The PDK used here is IHP SG13G2 with a modified .lib file: the timing, capacitance and power values were changed, while the .lef, .gds and wire RC files are unchanged. All results below are for the modified .lib, and differ from what the original PDK gives.

<file path="config.mk">
export PLATFORM = ihp-sg13g2
export DESIGN_NAME = hash_display_scanner
export DESIGN_NICKNAME = d
export VERILOG_FILES = /design/src/rtl/hash_display_scanner.sv
export SDC_FILE = /design/constraint.sdc
export NUM_CORES = 1
export LEC_CHECK = 0
export BUFFER_PORTS_ARGS = -buffer_cell sg13g2_buf_2
export CAP_MARGIN = 40
export CORE_MARGIN = 22
export CORE_UTILIZATION = 40
export CTS_CLUSTER_DIAMETER = 30
export DETAILED_ROUTE_END_ITERATION = 16
export LIB_FILES = /design/modified/sg13g2_stdcell_typ_1p20V_25C.lib
export PLACE_DENSITY = 0.6
export SYNTH_ARGS = -nofsm -noshare
export SYNTH_HDL_FRONTEND = slang
export SYNTH_SLANG_ARGS = --single-unit
export TNS_END_PERCENT = 10
</file>
<file path="constraint.sdc">
create_clock -name clock -period 5.2 [get_ports clock]
set_input_delay 0.52 -clock clock [delete_from_list [all_inputs] [get_ports clock]]
set_output_delay 0.52 -clock clock [all_outputs]
set_load 0.005 [all_outputs]
</file>
<file path="src/rtl/hash_display_scanner.sv">
// Captures the SHA-256 digest once and pages it across an 8-digit seven-segment display.
// Latency: outputs registered, one cycle behind internal state; no backpressure, display sink only.
module hash_display_scanner #(
  parameter int           SCAN_BITS   = 17,
  parameter int           PAGE_CYCLES = 100000000,
  parameter logic [255:0] EXPECTED    = 256'hB94D27B9934D3E08A52E52D7DA7DABFAC484EFE37A5380EE9088F7ACE2EFCDE9
) (
  input  logic         clock,
  input  logic         reset,
  input  logic         finished,
  input  logic [255:0] hash_value,
  input  logic         next_page,
  output logic         A,
  output logic         B,
  output logic         C,
  output logic         D,
  output logic         E,
  output logic         F,
  output logic         G,
  output logic         an0,
  output logic         an1,
  output logic         an2,
  output logic         an3,
  output logic         an4,
  output logic         an5,
  output logic         an6,
  output logic         an7,
  output logic         done_LED,
  output logic         match_LED,
  output logic [2:0]   page_LED
);

  localparam int            TW         = $clog2(PAGE_CYCLES);
  localparam int            SW         = SCAN_BITS + 3;
  localparam logic [TW-1:0] TIMER_LAST = TW'(PAGE_CYCLES - 1);

  typedef enum logic {IDLE, SHOW} state_t;

  state_t         state_q, state_d;
  logic [255:0]   hold_q;
  logic           match_q;
  logic [2:0]     page_q;
  logic [TW-1:0]  timer_q;
  logic           btn_q;
  logic [SW-1:0]  scan_q;
  logic [6:0]     seg_q;
  logic [7:0]     an_q;
  logic           done_q;
  logic           match_led_q;
  logic [2:0]     page_led_q;

  logic           capture;
  logic           press;
  logic           advance;
  logic [2:0]     digit;
  logic [31:0]    page_word;
  logic [3:0]     nibble;

  // Lit segments as {A,B,C,D,E,F,G}, 1 = lit; inverted on the way out.
  function automatic logic [6:0] hex_lit(input logic [3:0] n);
    case (n)
      4'h0: hex_lit = 7'b1111110;
      4'h1: hex_lit = 7'b0110000;
      4'h2: hex_lit = 7'b1101101;
      4'h3: hex_lit = 7'b1111001;
      4'h4: hex_lit = 7'b0110011;
      4'h5: hex_lit = 7'b1011011;
      4'h6: hex_lit = 7'b1011111;
      4'h7: hex_lit = 7'b1110000;
      4'h8: hex_lit = 7'b1111111;
      4'h9: hex_lit = 7'b1111011;
      4'hA: hex_lit = 7'b1110111;
      4'hB: hex_lit = 7'b0011111;
      4'hC: hex_lit = 7'b1001110;
      4'hD: hex_lit = 7'b0111101;
      4'hE: hex_lit = 7'b1001111;
      default: hex_lit = 7'b1000111;
    endcase
  endfunction

  always_comb begin
    state_d = state_q;
    capture = 1'b0;
    press   = next_page & ~btn_q;
    advance = 1'b0;
    case (state_q)
      IDLE: begin
        if (finished) begin
          capture = 1'b1;
          state_d = SHOW;
        end
      end
      SHOW: advance = press | (timer_q == TIMER_LAST);
      default: state_d = IDLE;
    endcase
  end

  // Page 0 is the most significant word, so the shift is (7 - page) words.
  assign digit     = scan_q[SW-1:SCAN_BITS];
  assign page_word = 32'(hold_q >> {~page_q, 5'd0});
  assign nibble    = page_word[{digit, 2'b00} +: 4];

  always_ff @(posedge clock) begin
    if (capture) hold_q <= hash_value;
  end

  always_ff @(posedge clock) begin
    if (reset) begin
      state_q <= IDLE;
      match_q <= 1'b0;
      page_q  <= 3'd0;
      timer_q <= '0;
      btn_q   <= 1'b0;
      scan_q  <= '0;
    end else begin
      state_q <= state_d;
      btn_q   <= next_page;
      scan_q  <= scan_q + 1'b1;
      if (capture) begin
        match_q <= (hash_value == EXPECTED);
        page_q  <= 3'd0;
        timer_q <= '0;
      end else if (state_q == SHOW) begin
        if (advance) begin
          page_q  <= page_q + 3'd1;
          timer_q <= '0;
        end else begin
          timer_q <= timer_q + 1'b1;
        end
      end
    end
  end

  always_ff @(posedge clock) begin
    if (reset || state_q != SHOW) begin
      seg_q       <= 7'h7F;
      an_q        <= 8'hFF;
      done_q      <= 1'b0;
      match_led_q <= 1'b0;
      page_led_q  <= 3'd0;
    end else begin
      seg_q       <= ~hex_lit(nibble);
      an_q        <= ~(8'b1 << digit);
      done_q      <= 1'b1;
      match_led_q <= match_q;
      page_led_q  <= page_q;
    end
  end

  assign {A, B, C, D, E, F, G}                  = seg_q;
  assign {an7, an6, an5, an4, an3, an2, an1, an0} = an_q;
  assign done_LED  = done_q;
  assign match_LED = match_led_q;
  assign page_LED  = page_led_q;

endmodule

</file>
<file path="ihp-sg13g2_excerpts/config.mk">
# From ihp-sg13g2/config.mk (excerpt)
# The design's config.mk overrides what is set with ?=.
export DONT_USE_CELLS += \
sg13g2_lgcp_1 \
sg13g2_sighold \
sg13g2_slgcp_1 \
sg13g2_dfrbp_2
export IO_PLACER_V ?= Metal2
export IO_PLACER_H ?= Metal3
export CORE_MARGIN ?= 17.5
export PLACE_DENSITY ?= 0.65
export MIN_ROUTING_LAYER    ?= Metal2
export MAX_ROUTING_LAYER    ?= Metal5
</file>
<file path="ihp-sg13g2_excerpts/tech.lef">
# From ihp-sg13g2/lef/sg13g2_tech.lef (excerpt)
LAYER Metal2
  TYPE ROUTING ;
  DIRECTION VERTICAL ;
  PITCH 0.48 ;
  WIDTH 0.20 ;
END Metal2
LAYER Metal3
  TYPE ROUTING ;
  DIRECTION HORIZONTAL ;
  PITCH 0.42 ;
  WIDTH 0.20 ;
END Metal3
LAYER Metal4
  TYPE ROUTING ;
  DIRECTION VERTICAL ;
  PITCH 0.48 ;
  WIDTH 0.20 ;
END Metal4
LAYER Metal5
  TYPE ROUTING ;
  DIRECTION HORIZONTAL ;
  PITCH 0.42 ;
  WIDTH 0.20 ;
END Metal5
# From ihp-sg13g2/lef/sg13g2_stdcell.lef (excerpt)
SITE CoreSite
  CLASS CORE ;
  SIZE 0.48 BY 3.78 ;
END CoreSite
</file>
<file path="ihp-sg13g2_excerpts/setRC.tcl">
# From ihp-sg13g2/setRC.tcl (excerpt)
# kohm/um and pF/um, for estimates until the routed wires are extracted.
set_layer_rc -layer Metal2 -resistance 2.53519E-03 -capacitance 1.69121E-04
set_layer_rc -layer Metal3 -resistance 1.54329E-03 -capacitance 1.82832E-04
set_layer_rc -layer Metal4 -resistance 6.31424E-04 -capacitance 1.66454E-04
set_layer_rc -layer Metal5 -resistance 6.84051E-04 -capacitance 8.57431E-05
set_wire_rc -signal -resistance 2.07259E-03 -capacitance 1.73072E-04
set_wire_rc -clock -resistance 2.48603E-03 -capacitance 1.44812E-04
</file>
<file path="ihp-sg13g2_excerpts/modified/cells.lib">
/* modified .lib: these are not the original PDK's values */
/* Excerpt of the modified library that the flow read. Cells: for some kinds of gate, the type with
   the most total area after synthesis of run 1. It also covers part of the worst setup path after
   layout of run 1. Delay tables are given for some arcs of that path, cut to the rows and columns
   near its slews and loads. Of an arc's conditions, only those that set its delay on the path are
   kept. The other tables are samples, cut to their first index points. Other cells, attributes and
   tables are omitted. */
/* /design/modified/sg13g2_stdcell_typ_1p20V_25C.lib (modified) */
library (sg13g2_stdcell_typ_1p20V_25C) {
  delay_model : table_lookup;
  capacitive_load_unit (1,pf);
  leakage_power_unit : "1pW";
  time_unit : "1ns";
  voltage_unit : "1V";
  input_threshold_pct_fall : 50;
  input_threshold_pct_rise : 50;
  nom_voltage : 1.2;
  output_threshold_pct_fall : 50;
  output_threshold_pct_rise : 50;
  slew_lower_threshold_pct_fall : 20;
  slew_lower_threshold_pct_rise : 20;
  slew_upper_threshold_pct_fall : 80;
  slew_upper_threshold_pct_rise : 80;
  power_lut_template (POWER_7x7ds1) {
    variable_1 : input_transition_time;
    variable_2 : total_output_net_capacitance;
  }
  lu_table_template (TIMING_DELAY_7x7ds1) {
    variable_1 : input_net_transition;
    variable_2 : total_output_net_capacitance;
  }
  power_lut_template (passive_POWER_7x1ds1) {
    variable_1 : input_transition_time;
  }
  cell (sg13g2_a21oi_1) {
    area : 9.072;
    cell_leakage_power : 203.769;
    pin (Y) {
      direction : "output";
      function : "!((A1*A2)+B1)";
      timing () {
        related_pin : "B1";
        timing_sense : negative_unate;
        timing_type : combinational;
        when : "(A1 * !A2)";
        cell_fall (TIMING_DELAY_7x7ds1) {
          index_1 ("0.0966, 0.174");
          index_2 ("0.001, 0.0234");
          values ( \
            "0.0409651, 0.112086", \
            "0.0517474, 0.144168" \
          );
        }
      }
    }
    pin (A1) {
      direction : "input";
      capacitance : 0.00370712;
    }
    pin (A2) {
      direction : "input";
      capacitance : 0.00375087;
    }
    pin (B1) {
      direction : "input";
      capacitance : 0.0035403;
    }
  }
  cell (sg13g2_and2_1) {
    area : 9.072;
    cell_leakage_power : 129.353;
    pin (X) {
      direction : "output";
      function : "(A*B)";
      timing () {
        related_pin : "A";
        timing_sense : positive_unate;
        timing_type : combinational;
        cell_rise (TIMING_DELAY_7x7ds1) {
          index_1 ("0.0186, 0.0966, 0.174");
          index_2 ("0.001, 0.0234, 0.039");
          values ( \
            "0.0576788, 0.117521, 0.155543", \
            "0.0856839, 0.146373, 0.184329", \
            "0.104062, 0.16547, 0.203622" \
          );
        }
      }
    }
    pin (A) {
      direction : "input";
      capacitance : 0.00284767;
    }
    pin (B) {
      direction : "input";
      capacitance : 0.00284045;
    }
  }
  cell (sg13g2_buf_1) {
    area : 7.2576;
    cell_leakage_power : 202.983;
    pin (X) {
      direction : "output";
      function : "A";
      timing () {
        related_pin : "A";
        timing_sense : positive_unate;
        timing_type : combinational;
        cell_rise (TIMING_DELAY_7x7ds1) {
          index_1 ("0.0186, 0.0966, 0.174, 0.3294");
          index_2 ("0.0234, 0.039, 0.0648, 0.108");
          values ( \
            "0.0968646, 0.133468, 0.193888, 0.294814", \
            "0.125352, 0.162015, 0.22234, 0.32342", \
            "0.143454, 0.180048, 0.240474, 0.34142", \
            "0.170271, 0.206796, 0.266949, 0.367776" \
          );
        }
      }
    }
    pin (A) {
      direction : "input";
      capacitance : 0.00244446;
    }
  }
  cell (sg13g2_dfrbpq_1) {
    area : 48.9888;
    cell_leakage_power : 827.036;
    pin (Q) {
      direction : "output";
      function : "IQ";
      timing () {
        related_pin : "CLK";
        timing_sense : non_unate;
        timing_type : rising_edge;
        cell_rise (TIMING_DELAY_7x7ds1) {
          index_1 ("0.0186, 0.0966");
          index_2 ("0.001, 0.0234, 0.039");
          values ( \
            "0.164128, 0.232634, 0.278116", \
            "0.203577, 0.272687, 0.318291" \
          );
        }
      }
    }
    pin (CLK) {
      direction : "input";
      capacitance : 0.00398834;
      internal_power () {
        rise_power (passive_POWER_7x1ds1) {
          index_1 ("0.0186, 0.0966, 0.174");
          values ( \
            "0.0143608, 0.0138587, 0.013893" \
          );
        }
      }
    }
    pin (D) {
      direction : "input";
      capacitance : 0.00204425;
    }
    pin (RESET_B) {
      direction : "input";
      capacitance : 0.00732479;
    }
    ff (IQ,IQN) {
      clear : "RESET_B'";
      clocked_on : "CLK";
      next_state : "D";
    }
  }
  cell (sg13g2_inv_1) {
    area : 5.4432;
    cell_leakage_power : 70.5636;
    pin (Y) {
      direction : "output";
      function : "!(A)";
      timing () {
        related_pin : "A";
        timing_sense : negative_unate;
        timing_type : combinational;
        cell_rise (TIMING_DELAY_7x7ds1) {
          index_1 ("0.0186, 0.0966");
          index_2 ("0.001, 0.0234");
          values ( \
            "0.0160405, 0.0662196", \
            "0.0310701, 0.0993556" \
          );
        }
      }
    }
    pin (A) {
      direction : "input";
      capacitance : 0.00384238;
    }
  }
  cell (sg13g2_mux2_1) {
    area : 18.144;
    cell_leakage_power : 448.337;
    pin (X) {
      direction : "output";
      function : "(!S*A0)+(S*A1)";
      internal_power () {
        related_pin : "S";
        rise_power (POWER_7x7ds1) {
          index_1 ("0.0186, 0.0966");
          index_2 ("0.001, 0.0234");
          values ( \
            "0.0132521, 0.0138078", \
            "0.0131187, 0.0136462" \
          );
        }
      }
    }
    pin (A0) {
      direction : "input";
      capacitance : 0.00344788;
    }
    pin (A1) {
      direction : "input";
      capacitance : 0.00357692;
    }
    pin (S) {
      direction : "input";
      capacitance : 0.00626238;
    }
  }
  cell (sg13g2_mux4_1) {
    area : 38.1024;
    pin (X) {
      direction : "output";
      function : "(A0*(!S0*!S1))+(A1*(S0*!S1))+(A2*(!S0*S1))+(A3*(S0*S1))";
      timing () {
        related_pin : "S0";
        timing_sense : negative_unate;
        timing_type : combinational;
        when : "(A2 * !A3 * S1)";
        cell_fall (TIMING_DELAY_7x7ds1) {
          index_1 ("0.174, 0.3294");
          index_2 ("0.001, 0.0234");
          values ( \
            "0.319413, 0.418692", \
            "0.365123, 0.464168" \
          );
        }
      }
    }
    pin (A0) {
      direction : "input";
      capacitance : 0.00345018;
    }
    pin (A1) {
      direction : "input";
      capacitance : 0.00342208;
    }
    pin (A2) {
      direction : "input";
      capacitance : 0.0034485;
    }
    pin (A3) {
      direction : "input";
      capacitance : 0.00352508;
    }
    pin (S0) {
      direction : "input";
      capacitance : 0.0102285;
    }
    pin (S1) {
      direction : "input";
      capacitance : 0.00622238;
    }
  }
  cell (sg13g2_nand2_1) {
    area : 7.2576;
    pin (Y) {
      direction : "output";
      function : "!(A*B)";
      timing () {
        related_pin : "A";
        timing_sense : negative_unate;
        timing_type : combinational;
        cell_rise (TIMING_DELAY_7x7ds1) {
          index_1 ("0.0186, 0.0966");
          index_2 ("0.001, 0.0234, 0.039");
          values ( \
            "0.0322596, 0.123342, 0.184736", \
            "0.062062, 0.183908, 0.247493" \
          );
        }
      }
    }
    pin (A) {
      direction : "input";
      capacitance : 0.00279935;
    }
    pin (B) {
      direction : "input";
      capacitance : 0.00288878;
    }
  }
  cell (sg13g2_nand4_1) {
    area : 10.8864;
    cell_leakage_power : 86.9932;
    pin (Y) {
      direction : "output";
      function : "!(A*B*C*D)";
      internal_power () {
        related_pin : "D";
        rise_power (POWER_7x7ds1) {
          index_1 ("0.0186, 0.0966, 0.174");
          index_2 ("0.001, 0.0234, 0.039");
          values ( \
            "0.00218882, 0.00215366, 0.00215115", \
            "0.0019992, 0.00207564, 0.00202781", \
            "0.00202042, 0.00202344, 0.00204718" \
          );
        }
      }
    }
    pin (A) {
      direction : "input";
      capacitance : 0.0027849;
    }
    pin (B) {
      direction : "input";
      capacitance : 0.00292003;
    }
    pin (C) {
      direction : "input";
      capacitance : 0.0029382;
    }
    pin (D) {
      direction : "input";
      capacitance : 0.00290936;
    }
  }
  cell (sg13g2_nor2_1) {
    area : 7.2576;
    cell_leakage_power : 135.995;
    pin (Y) {
      direction : "output";
      function : "!(A+B)";
    }
    pin (A) {
      direction : "input";
      capacitance : 0.00310149;
    }
    pin (B) {
      direction : "input";
      capacitance : 0.00297744;
    }
  }
  cell (sg13g2_nor2b_1) {
    area : 9.072;
    pin (Y) {
      direction : "output";
      function : "!(A+!B_N)";
      timing () {
        related_pin : "B_N";
        timing_sense : positive_unate;
        timing_type : combinational;
        cell_rise (TIMING_DELAY_7x7ds1) {
          index_1 ("0.0186, 0.0966");
          index_2 ("0.001, 0.0234");
          values ( \
            "0.0704528, 0.199135", \
            "0.10332, 0.232245" \
          );
        }
      }
    }
    pin (A) {
      direction : "input";
      capacitance : 0.00298195;
    }
    pin (B_N) {
      direction : "input";
      capacitance : 0.00231125;
    }
  }
  cell (sg13g2_o21ai_1) {
    area : 9.072;
    cell_leakage_power : 108.91;
    pin (Y) {
      direction : "output";
      function : "!((A1+A2)*B1)";
      timing () {
        related_pin : "B1";
        timing_sense : negative_unate;
        timing_type : combinational;
        when : "(!A1 * A2)";
        cell_rise (TIMING_DELAY_7x7ds1) {
          index_1 ("0.0186, 0.0966, 0.174");
          index_2 ("0.001, 0.0234");
          values ( \
            "0.0212312, 0.084129", \
            "0.0404935, 0.119277", \
            "0.050635, 0.148595" \
          );
        }
      }
    }
    pin (A1) {
      direction : "input";
      capacitance : 0.00485503;
    }
    pin (A2) {
      direction : "input";
      capacitance : 0.00481046;
    }
    pin (B1) {
      direction : "input";
      capacitance : 0.00462187;
    }
  }
  cell (sg13g2_or3_1) {
    area : 12.7008;
    cell_leakage_power : 157.281;
    pin (X) {
      direction : "output";
      function : "(A+B+C)";
      timing () {
        related_pin : "A";
        timing_sense : positive_unate;
        timing_type : combinational;
        cell_rise (TIMING_DELAY_7x7ds1) {
          index_1 ("0.0186, 0.0966");
          index_2 ("0.001, 0.0234, 0.039");
          values ( \
            "0.0477717, 0.0978258, 0.130171", \
            "0.0780271, 0.128373, 0.160689" \
          );
        }
      }
    }
    pin (A) {
      direction : "input";
      capacitance : 0.00254235;
    }
    pin (B) {
      direction : "input";
      capacitance : 0.00247708;
    }
    pin (C) {
      direction : "input";
      capacitance : 0.00235502;
    }
  }
  cell (sg13g2_tiehi) {
    area : 7.2576;
    cell_leakage_power : 89.4218;
    pin (L_HI) {
      direction : "output";
      function : "1";
    }
  }
  cell (sg13g2_xnor2_1) {
    area : 14.5152;
    cell_leakage_power : 202.558;
    pin (Y) {
      direction : "output";
      function : "!(A^B)";
      timing () {
        related_pin : "A";
        timing_sense : non_unate;
        timing_type : combinational;
        cell_rise (TIMING_DELAY_7x7ds1) {
          index_1 ("0.0186, 0.0966");
          index_2 ("0.001, 0.0234");
          values ( \
            "0.0571159, 0.195736", \
            "0.0860347, 0.229512" \
          );
        }
      }
    }
    pin (A) {
      direction : "input";
      capacitance : 0.00713967;
    }
    pin (B) {
      direction : "input";
      capacitance : 0.00646215;
    }
  }
}
</file>
(results with the modified .lib)
# Yosys cells after proc, flatten, opt, wreduce, memory -nomap -nowiden
# Memories as Yosys holds them, arrays and structs flattened.
# Cells that the tools add are included.
[word_totals]
regBits = 329
mem_bits_ro = 112
input_bits = 260
output_inout_bits = 20
n_memories = 1
[memory_table]
columns = ["name", "depth", "width", "rd", "rd_clocked_by_memory_dff", "write_ports", "line", "rtl"]
rows = [
  ["(no name shown)", 16, 7, 1, 0, 0, "61", "case (n)"],
]
[op_classes]
n_addsub = 3
n_eq_ne = 2
shifts = 3
mux = 7
bitwise_logic = 7
reduce_logical = 3
[op_table]
columns = ["cell", "n"]
rows = [
  ["$eq 256x256->1 const B", 1],
  ["$shr 256x8->32", 1],
  ["$shiftx 32x6->4", 1],
  ["$add 27x1->27 const B", 1],
  ["$eq 27x27->1 const B", 1],
  ["$mux 27", 1],
  ["$add 20x1->20 const B", 1],
  ["$not 8->8", 1],
  ["$shl 1x3->8 const A", 1],
  ["$mux 7", 1],
  ["$not 7->7", 1],
  ["$mux 1", 5],
  ["$add 3x1->3 const B", 1],
  ["$not 3->3", 1],
  ["$not 1->1", 2],
  ["$reduce_and 2->1", 1],
  ["$reduce_or 2->1", 1],
  ["$and 1x1->1", 1],
  ["$logic_or 1x1->1", 1],
  ["$or 1x1->1", 1],
]

# Longest topological paths before layout
# Gate-level depths: netlist of run 1.
# An unclocked memory read counts as a cell.
[logic_depth]
word_depth = 6
mapped_depth = 14

# Least setup slack after synthesis of run 1
# OpenSTA, ideal clock, no wires.
[synth_path]
path_type = "reg2reg"
from = "register page_q[0]"
to = "register seg_q[4]"
setup_time_ns = 0.136
arrival_ns = 1.568
path_slack_ns = 3.496
stages_incl_launch_ff = 13
n_path_buf = 4
cell_sequence = "dfrbpq_1 > buf_16 > buf_8 > buf_8 > buf_16 > mux4_1 > nor3_1 > o21ai_1 > o21ai_1 > a22oi_1 > nor3_1 > nand3_1 > nand3_1"
[synth_between]
elab_chain_cells = 6
[synth_lines]
columns = ["element", "line", "rtl"]
rows = [
  ["from (decl)", "42", "logic [2:0] page_q;"],
  ["from (signal assigned)", "125", "page_q <= page_q + 3'd1;"],
  ["$not 3->3", "100", "assign page_word = 32'(hold_q >> {~page_q, 5'd0});"],
  ["$shr 256x8->32", "100", ""],
  ["$shiftx 32x6->4", "101", "assign nibble = page_word[{digit, 2'b00} +: 4];"],
  ["$mem_v2 16x7", "-", ""],
  ["$mux 7", "135", "if (reset || state_q != SHOW) begin"],
  ["$not 7->7", "142", "seg_q <= ~hex_lit(nibble);"],
  ["to (signal assigned)", "142", ""],
  ["to (decl)", "46", "logic [6:0] seg_q;"],
]
# Every way passes these cells. The select of a mux whose other input is x is not followed.
# A chain may end at the register's enable or synchronous reset.

# Final worst setup path of run 1
[layout_path]
from = "register page_q[0]"
to = "register seg_q[3]"
# Same word-level chain as after synthesis.

# Use of the excerpt's cells after synthesis of run 1
[synth_cell_usage]
columns = ["cell_type", "n", "total_area_um2"]
rows = [
  ["dfrbpq_1", 329, 16117.3],
  ["mux2_1", 291, 5279.9],
  ["mux4_1", 51, 1943.2],
  ["nand4_1", 50, 544.3],
  ["nor2_1", 75, 544.3],
  ["xnor2_1", 23, 333.8],
  ["buf_1", 44, 319.3],
  ["o21ai_1", 35, 317.5],
  ["nand2_1", 42, 304.8],
  ["and2_1", 15, 136.1],
  ["nor2b_1", 14, 127.0],
  ["a21oi_1", 12, 108.9],
  ["inv_1", 14, 76.2],
  ["or3_1", 3, 38.1],
  ["tiehi", 1, 7.3],
  ["types not in the excerpt (24)", 213, 2672.3],
  ["total", 1212, 28870.4],
]

# Cell delays on the worst setup path of the routed design of run 1
# Extracted parasitics: loads include the wires, and delays are computed at the effective capacitance, not at the whole load.
[layout_launch]
path_type = "reg2reg"
launch_clk_at_ns = 0.3562
[layout_arcs]
columns = ["cell_type", "arc", "edge_in_out", "wire_delay_in_ns", "in_slew_ns", "load_pF", "arc_delay_ns", "out_arrival_ns"]
rows = [
  ["dfrbpq_1", "CLK->Q", "rise->rise", 0.0000, 0.0181, 0.0342, 0.2635, 0.6197],
  ["buf_1", "A->X", "rise->rise", 0.0005, 0.1510, 0.0576, 0.2177, 0.8378],
  ["buf_1", "A->X", "rise->rise", 0.0009, 0.2007, 0.0646, 0.2434, 1.0822],
  ["buf_1", "A->X", "rise->rise", 0.0007, 0.2242, 0.0590, 0.2351, 1.3180],
  ["buf_1", "A->X", "rise->rise", 0.0004, 0.2057, 0.0946, 0.3146, 1.6330],
  ["mux4_1", "S0->X", "rise->fall", 0.0015, 0.3254, 0.0062, 0.3868, 2.0212],
  ["nand2_1", "B->Y", "fall->rise", 0.0001, 0.0640, 0.0059, 0.0818, 2.1031],
  ["nand3_1", "B->Y", "rise->fall", 0.0001, 0.0710, 0.0060, 0.1452, 2.2484],
  ["o21ai_1", "B1->Y", "fall->rise", 0.0001, 0.1327, 0.0119, 0.0877, 2.3361],
  ["a22oi_1", "B2->Y", "rise->fall", 0.0002, 0.1234, 0.0046, 0.0781, 2.4145],
  ["nand2_1", "A->Y", "fall->rise", 0.0000, 0.0806, 0.0281, 0.1902, 2.6047],
  ["buf_1", "A->X", "rise->rise", 0.0005, 0.1785, 0.0239, 0.1453, 2.7505],
  ["nor2b_1", "B_N->Y", "rise->rise", 0.0002, 0.0877, 0.0117, 0.1612, 2.9119],
  ["a21oi_1", "B1->Y", "rise->fall", 0.0001, 0.1216, 0.0050, 0.0584, 2.9704],
  ["a22oi_1", "A1->Y", "fall->rise", 0.0000, 0.0815, 0.0029, 0.0822, 3.0527],
]
[layout_capture]
arrival_ns = 3.0527
required_ns = 5.4146
path_slack_ns = 2.3618

(results with the modified .lib)
==> qor_table.md, run 1 <==
| Parameter | This run | Unit |
|:---|:---|:---|
| RePlAce Congestion | 0.577 | - |
| Static leakage power | 3590 | nW |
| CTS clk-pin slew, worst paths | 20 | ps |
| Mapped Cells | 1,212 | - |
| Pin count of the biggest net entering global routing | 17 | - |
| Type of the worst setup path | flop to flop | - |
| IO Count | 280 | - |
| Wire length of the first global-routing pass | 107,000 | µm |
| Floorplan core area | 71,000 | µm² |
| Worst Path Arrival | 3050 | ps |
| Metal2 wire length | 39,300 | µm |
| Worst Hold Slack | 316 | ps |
| Wire length on Metal4 | 1480 | µm |
| Shortest period the worst path allows | 2840 | ps |
| DRT antenna net count | 0 | - |
| Worst IR Drop VDD | 4.53 | mV |
| Flip-flop cell with the highest count after synthesis | sg13g2_dfrbpq_1 | - |
| Top cells by count, synth | 329 x sg13g2_dfrbpq_1, 291 x sg13g2_mux2_1, 75 x sg13g2_nor2_1, 51 x sg13g2_mux4_1, 50 x sg13g2_nand4_1 | - |
| Ratio of total power to cell area | 299 | nW/µm² |
| Final design area excluding fillers | 40,100 | µm² |
| Dpl cells | 1,824 | - |
| Unrepaired setup endpoints after global routing | false | - |
| Setup crit end kind | flop | - |
| Final setup violating endpoints | 0 | - |
| Synth-to-layout area growth | 39.0 | % |
| Fin crit share | 54.6 | % |
| Global-route usage over all layers | 10.1 | % |
| Residual DRC | 0 | - |
| Number of global-route vias before repair | 12,600 | - |
| Std-Cell Rows | 70 | - |
| Final critical-path setup slack | 2360 | ps |
| Most common cell in the netlist | sg13g2_dfrbpq_1 | - |
| Inserted Diodes | 0 | - |
| Max-Cap Viols | 0 | - |
| Antenna violations before repair | 0 | - |
| Sort of element at the start of the critical path | flop | - |
| Fraction of final layout cells with drive strength greater than 1 | 24.5 | % |
| Transition time at the pin with the least slew margin | 672 | ps |
| Crit Path Max Fanout | 8 | - |
| Total iterations of the first detailed-routing run | 4 | - |
| Cell accounting for the most synthesized area | sg13g2_dfrbpq_1 | - |
| Total negative slack | 0 | ps |
| Synth top area share | 55.8 | % |
| Number of buffers inserted to repair setup after CTS | 0 | - |
| Pins over their fanout limit | 1 | - |
| CTS buffer count | 118 | - |
| Hold Vio Cnt, Final | 0 | - |
| Vias post-DR | 11,500 | - |
| Final clock skew | 7.46 | ps |
| Total number of nets in the final design | 2,204 | - |
| Endpoint required time on the critical path | 5410 | ps |
| Post-DR vias/cell | 5.66 | - |
| Status | finished, violations left | - |
| Final max-slew violation count | 0 | - |
| Share of the yosys chip area belonging to registers | 55.8 | % |
| FMAX | 0.352 | GHz |
| Metal3 wire length | 35,600 | µm |
| Routed wirelength normalized by instance count | 37.7 | µm |
| Distinct cell type count after synthesis | 39 | - |
| Post-synthesis sequential element count | 329 | - |
| Final instance count without filler cells | 2,027 | - |
| Synth area leaders | sg13g2_dfrbpq_1 56%, sg13g2_mux2_1 18%, sg13g2_mux4_1 6.7% | - |
| Post-Synthesis Cell Area | 28,900 | µm² |
| Post-detailed-routing wire length | 76,400 | µm |
| Vertical extent of the die | 313 | µm |
| DIE WIDTH | 313 | µm |
| Cts-stage hold buffer count | 0 | - |
| Total gr overflow | 0 | - |
| 1st-iter DRT viols | 570 | - |
| Worst-case headroom to the max-slew limit | 73.2 | % |
| Deepest level of the CTS H-tree | 4 | - |
| Mean instance size in the synthesized netlist | 23.8 | µm² |
| Skew-Pair Late Insertion Delay | 360 | ps |
| I/O Buffers | 279 | - |
| Number of tap instances | 0 | - |
| Initial core utilization | 40.7 | % |
| Clock Sink Count | 329 | - |
| Buffers from clock root to sink, at most | 3 | - |
| Number of warnings issued by yosys | 1 | - |
| Clock tree from TritonCTS | done | - |
| CTS Root Cell | sg13g2_buf_8 | - |
| Violated checks | fanout limit | - |
| Post-CTS sizing | 0 | - |
| Placed wire-length estimate after detailed placement | 63,600 | µm |
| Pre-CTS worst setup slack | 2400 | ps |
| Standard cell area after detailed placement | 33,400 | µm² |
| Tightest Hold Check Type | primary input to flop | - |
| Die Footprint | 97,800 | µm² |
-- placed cells by master (no fill, tap or decap), drive strengths merged --
| cell type | Yosys | routed |
|---|---|---|
| a21oi | 12 | 12 |
| and3 | 5 | 5 |
| and4 | 8 | 8 |
| nor4 | 39 | 39 |
| nand2 | 46 | 46 |
| nor2 | 78 | 78 |
| a221oi | 1 | 1 |
| nand2b | 20 | 20 |
| mux2 | 291 | 291 |
| or2 | 5 | 5 |
| inv | 16 | 57 |
| tiehi | 1 | 329 |
| or4 | 2 | 2 |
| nand3 | 37 | 37 |
| or3 | 3 | 3 |
| dfrbpq | 329 | 329 |
| o21ai | 35 | 35 |
| and2 | 15 | 15 |
| nor3 | 16 | 16 |
| nor2b | 15 | 15 |
| a22oi | 8 | 8 |
| nand4 | 50 | 50 |
| mux4 | 51 | 51 |
| xnor2 | 23 | 23 |
| a21o | 6 | 6 |
| buf | 77 | 523 |
| xor2 | 23 | 23 |
-- path summary, 6_finish.rpt --
path	start	to	slack (ps)	cells after the start
worst min register to register	match_q	match_LED	320	1
worst max register to register	page_q[0]	seg_q[3]	2360	14
worst max-delay path	page_q[0]	seg_q[3]	2360	14
worst min-delay path	next_page	btn_q	320	2
-- layout make-up --
type / count / area, µm²
Inverter: 16 / 90.7
Clock inverter: 41 / 345
Tie cell: 329 / 2390
Fill cell: 3624 / 30900
Timing Repair Buffer: 361 / 3130
Clock buffer: 162 / 6430
Sequential cell: 329 / 16100
Multi-Input combinational cell: 789 / 11600
-- critical path, cell delays in order (launching register included) --
cell and delay, ps:
sg13g2_dfrbpq_1 260, sg13g2_buf_1 220, sg13g2_buf_1 240, sg13g2_buf_1 240
sg13g2_buf_1 310, sg13g2_mux4_1 390, sg13g2_nand2_1 80, sg13g2_nand3_1 150
sg13g2_o21ai_1 90, sg13g2_a22oi_1 80, sg13g2_nand2_1 190, sg13g2_buf_1 150
sg13g2_nor2b_1 160, sg13g2_a21oi_1 60, sg13g2_a22oi_1 80
-- registers in the layout, summed over array words and instances, names as in the netlist --
| signal | count |
|---|---|
| an_q | 8 |
| btn_q | 1 |
| done_LED | 1 |
| hold_q | 256 |
| match_LED | 1 |
| match_q | 1 |
| page_LED | 3 |
| page_q | 3 |
| scan_q | 20 |
| seg_q | 7 |
| state_q | 1 |
| timer_q | 27 |
-- power breakdown --
group          switching (mW)  internal (mW)
Combinational           0.293          0.458
Sequential              0.149           4.86
Clock                    1.51           4.72
Total                    1.95           10.0
-- cells by family (layout without fill, tap and decap cells) --
group,after synthesis,in the layout,synth area share (%)
buffers and inverters,93,580,3.81
AOI/OAI and AO/OA,62,62,2.09
muxes,342,342,25.0
and+or+nand+nor,339,339,10.9
xor gates and xnor gates,46,46,2.31
other,1,329,0.0251
DFF,329,329,55.8
-- routing by layer --
layer | global-route usage, % | share of wire [%] | up-vias
Metal2 | 24.0 | 51 | 5326
Metal5 | 0 | 0 | -
Metal4 | 0.205 | 1.9 | 0
Metal3 | 17.0 | 47 | 171
Metal1 | - | - | 5977
-- per-stage QoR --
stage	power (mW)	utilization (%)
after floorplan	5.50	-
after global placement	5.77	47.0
after detailed placement	5.78	47.0
after CTS	12.0	56.5
after global routing	12.2	56.5
final	12.0	56.5
No activity file was read; power rests on OpenSTA's default activity.
==> run 2: changes to the inputs <==
==> constraint.sdc (replaced) <==
create_clock -name clock -period 2.7 [get_ports clock]
set_input_delay 0.27 -clock clock [delete_from_list [all_inputs] [get_ports clock]]
set_output_delay 0.27 -clock clock [all_outputs]
set_load 0.005 [all_outputs]
(results with the modified .lib)
==> run 2 against run 1 <==
The flow still finishes with violations (fanout limit). Critical endpoint is now seg_q[4]. Largest cell class unchanged. Combinational power increased by 93%. Worst setup slack worse by 2100 ps. Sequential power increased by 93%. Wire length rose by 0.23%. Cell count grew 0.69%. Highest routed layer is now Metal5. Clock-buffer cell count rose by 8.
==> qor_table.md, run 2 (synthesis results as in run 1) <==
| Parameter | This run | Unit | vs previous |
|:---|:---|:---|:---|
| Status | finished, violations left | - |  |
| Total iterations of the first detailed-routing run | 4 | - | unchanged |
| Flip-flop count of the largest register, all copies and words added | 256 | - | unchanged |
| Hold Path Stages | 2 | - | unchanged |
| Sequential cell area in the final layout | 16,100 | µm² | unchanged |
| CTS buffer count | 115 | - | -2.5% |
| Residual DRC | 0 | - | unchanged |
| Clock Sink Count | 329 | - | unchanged |
| Floorplan core area | 71,000 | µm² | unchanged |
| Leading cell types in the layout, fill and taps excluded | 329 x sg13g2_dfrbpq_1, 329 x sg13g2_tiehi, 291 x sg13g2_mux2_1 | - |  |
| CTS clk-pin slew, worst paths | 20 | ps | about the same |
| Pre-CTS worst setup slack | 333 | ps | -2070 ps |
| Switching power as a share of total power | 16.1 | % | -0.17 points |
| Multi-input logic area | 11,600 | µm² | unchanged |
| Hold Vio Cnt, Final | 0 | - | unchanged |
| Post-detailed-routing wire length | 76,600 | µm | +0.23% |
| Antenna violations before repair | 0 | - | unchanged |
| Fin crit share | 88.6 | % | +34 points |
| Logic pwr share | 6.2 | % | about the same |
| Transition time at the pin with the least slew margin | 515 | ps | -157 ps |
| Synth-to-layout area growth | 40.0 | % |  |
| Post-DR vias/cell | 5.71 | - | +0.86% |
| Cts-stage hold buffer count | 0 | - | unchanged |
| Type of the worst setup path | flop to flop | - |  |
| Final setup violating endpoints | 0 | - | unchanged |
| Deepest level of the CTS H-tree | 4 | - | unchanged |
| Pin count of the biggest net entering global routing | 17 | - | unchanged |
| Worst Hold Endpoint | btn_q | - |  |
| Tightest Hold Check Type | primary input to flop | - |  |
| RePlAce Congestion | 0.577 | - | about the same |
| Metal2 wire length | 39,900 | µm | +1.5% |
| Endpoint required time on the critical path | 2920 | ps | -2490 ps |
| Crit Reg-Reg Endpoint | seg_q[4] | - |  |
| Total gr overflow | 0 | - | unchanged |
| Worst IR Drop VDD | 8.49 | mV | +87% |
| Start point of the worst hold path | next_page | - |  |
| Portion of total power attributed to the clock network | 52.4 | % | +0.4 points |
| Max-Cap Viols | 0 | - | unchanged |
| Setup crit end kind | flop | - |  |
| Worst Hold Slack | 72.2 | ps | -243 ps |
| Worst Path Arrival | 2610 | ps | -440 ps |
| Global-route usage over all layers | 10.1 | % | -0.016 points |
| Internal portion of total power | 19.6 | mW | +95% |
| Buffers from clock root to sink, at most | 3 | - | unchanged |
| Dpl cells | 1,838 | - | +0.77% |
| Total number of nets in the final design | 2,215 | - | +0.50% |
| Number of buffers inserted to repair setup after CTS | 0 | - | unchanged |
| Wire length of the first global-routing pass | 107,000 | µm | about the same |
| Inserted Diodes | 0 | - | unchanged |
| Die Footprint | 97,800 | µm² | unchanged |
| Fraction of final layout cells with drive strength greater than 1 | 24.8 | % | +0.32 points |
| FMAX | 0.418 | GHz | +19% |
| Final max-slew violation count | 0 | - | unchanged |
| Metal3 wire length | 35,200 | µm | -1.1% |
| Shortest period the worst path allows | 2390 | ps | -445 ps |
| Std-Cell Rows | 70 | - | unchanged |
| Pins over their fanout limit | 1 | - | unchanged |
| Worst-case headroom to the max-slew limit | 79.5 | % | +6.3 points |
| Final design utilization | 56.9 | % | +0.38 points |
| Wire length on Metal4 | 1400 | µm | -5.4% |
| Static leakage power | 3590 | nW | -0.26% |
| R2R depth | 10 | - | -4 |
| Violated checks | fanout limit | - |  |
| Final critical-path setup slack | 307 | ps | -2060 ps |
| Number of tap instances | 0 | - | unchanged |
| Clock tree from TritonCTS | done | - |  |
| Placed wire-length estimate after detailed placement | 63,900 | µm | +0.49% |
| Ratio of total power to cell area | 577 | nW/µm² | +93% |
| Unrepaired setup endpoints after global routing | false | - |  |
| Fill cell total of the finished layout | 3,590 | - | -0.94% |
| IO Count | 280 | - | unchanged |
| Reg with most FFs | hold_q | - |  |
| DIE WIDTH | 313 | µm | unchanged |
| Vertical extent of the die | 313 | µm | unchanged |
| Crit Path Max Fanout | 8 | - | unchanged |
| NetSw | 3.76 | mW | +93% |
| DRT antenna net count | 0 | - | unchanged |
| I/O Buffers | 279 | - | unchanged |
| Final instance count without filler cells | 2,041 | - | +0.69% |
| Skew-Pair Late Insertion Delay | 360 | ps | about the same |
| R2R Setup Slk | 310 | ps | -2060 ps |
| Number of global-route vias before repair | 12,700 | - | +0.46% |
| Vias post-DR | 11,700 | - | +1.6% |
| Sort of element at the start of the critical path | flop | - |  |
| 1st-iter DRT viols | 680 | - | +19% |
| Routed wirelength normalized by instance count | 37.5 | µm | -0.46% |
| Portion of total power attributed to sequential cells | 41.4 | % | -0.4 points |
| Worst r2r src | page_q[0] | - |  |
| Final clock skew | 9.03 | ps | +1.57 ps |
| Initial core utilization | 40.7 | % | unchanged |
| Total negative slack | 0 | ps | unchanged |
| CTS Root Cell | sg13g2_buf_8 | - |  |
| Post-CTS sizing | 0 | - | unchanged |
| Top flop regs | hold_q x256, timer_q x27, scan_q x20 | - |  |
[run 2: area by class of cell]
type | count | share of cell area, %
Clock buffer | 170 | 16.4
Clock inverter | 33 | 0.656
Timing Repair Buffer | 375 | 8.08
Tie cell | 329 | 5.91
Sequential cell | 329 | 39.9
Inverter | 16 | 0.224
Multi-Input combinational cell | 789 | 28.8
[run 2: layer usage]
| metal | up-vias | part of all wire [%] | GRT usage, % |
|---|---|---|---|
| Metal1 | 6014 | - | - |
| Metal2 | 5422 | 52 | 24.2 |
| Metal3 | 211 | 46 | 16.9 |
| Metal4 | 6 | 1.8 | 0.148 |
| Metal5 | - | 0.042 | 0 |
[run 2: how the worst max path moves through the flow]
stage	slack [ps]	startpoint	cells past startpoint	end
2_1_floorplan	1000	page_q[0]	12	seg_q[4]
3_3_place_gp	440	page_q[0]	11	seg_q[3]
3_5_place_dp	330	page_q[0]	11	seg_q[5]
4_1_cts	310	page_q[0]	11	seg_q[5]
5_1_grt	100	page_q[0]	11	seg_q[5]
6_report	310	page_q[0]	10	seg_q[4]
[run 2: power by group through the flow]
stage               Sequential [mW]  Clock, mW  Combinational (mW)
floorplan                      9.55          0                1.05
global placement               9.72          0                1.41
detailed placement             9.72          0                1.42
CTS                            9.67       12.2                1.44
global route                   9.71       12.5                1.54
finish                         9.67       12.2                1.45
[run 2: critical path: stages, from the launching register on]
cell	delay, ps
sg13g2_dfrbpq_1	310
sg13g2_buf_1	150
sg13g2_buf_1	250
sg13g2_mux4_1	380
sg13g2_mux2_1	190
sg13g2_mux2_1	160
sg13g2_nand2b_1	90
sg13g2_a22oi_1	190
sg13g2_nor3_1	250
sg13g2_nand3_1	190
sg13g2_nand3_1	100
[run 2: metrics by stage]
stage,instance area [µm²],total power [mW]
6_report,40400,23.3
3_5_place_dp,33500,11.1
2_1_floorplan,31300,10.6
4_1_cts,40400,23.4
5_1_grt,40400,23.7
3_3_place_gp,33500,11.1
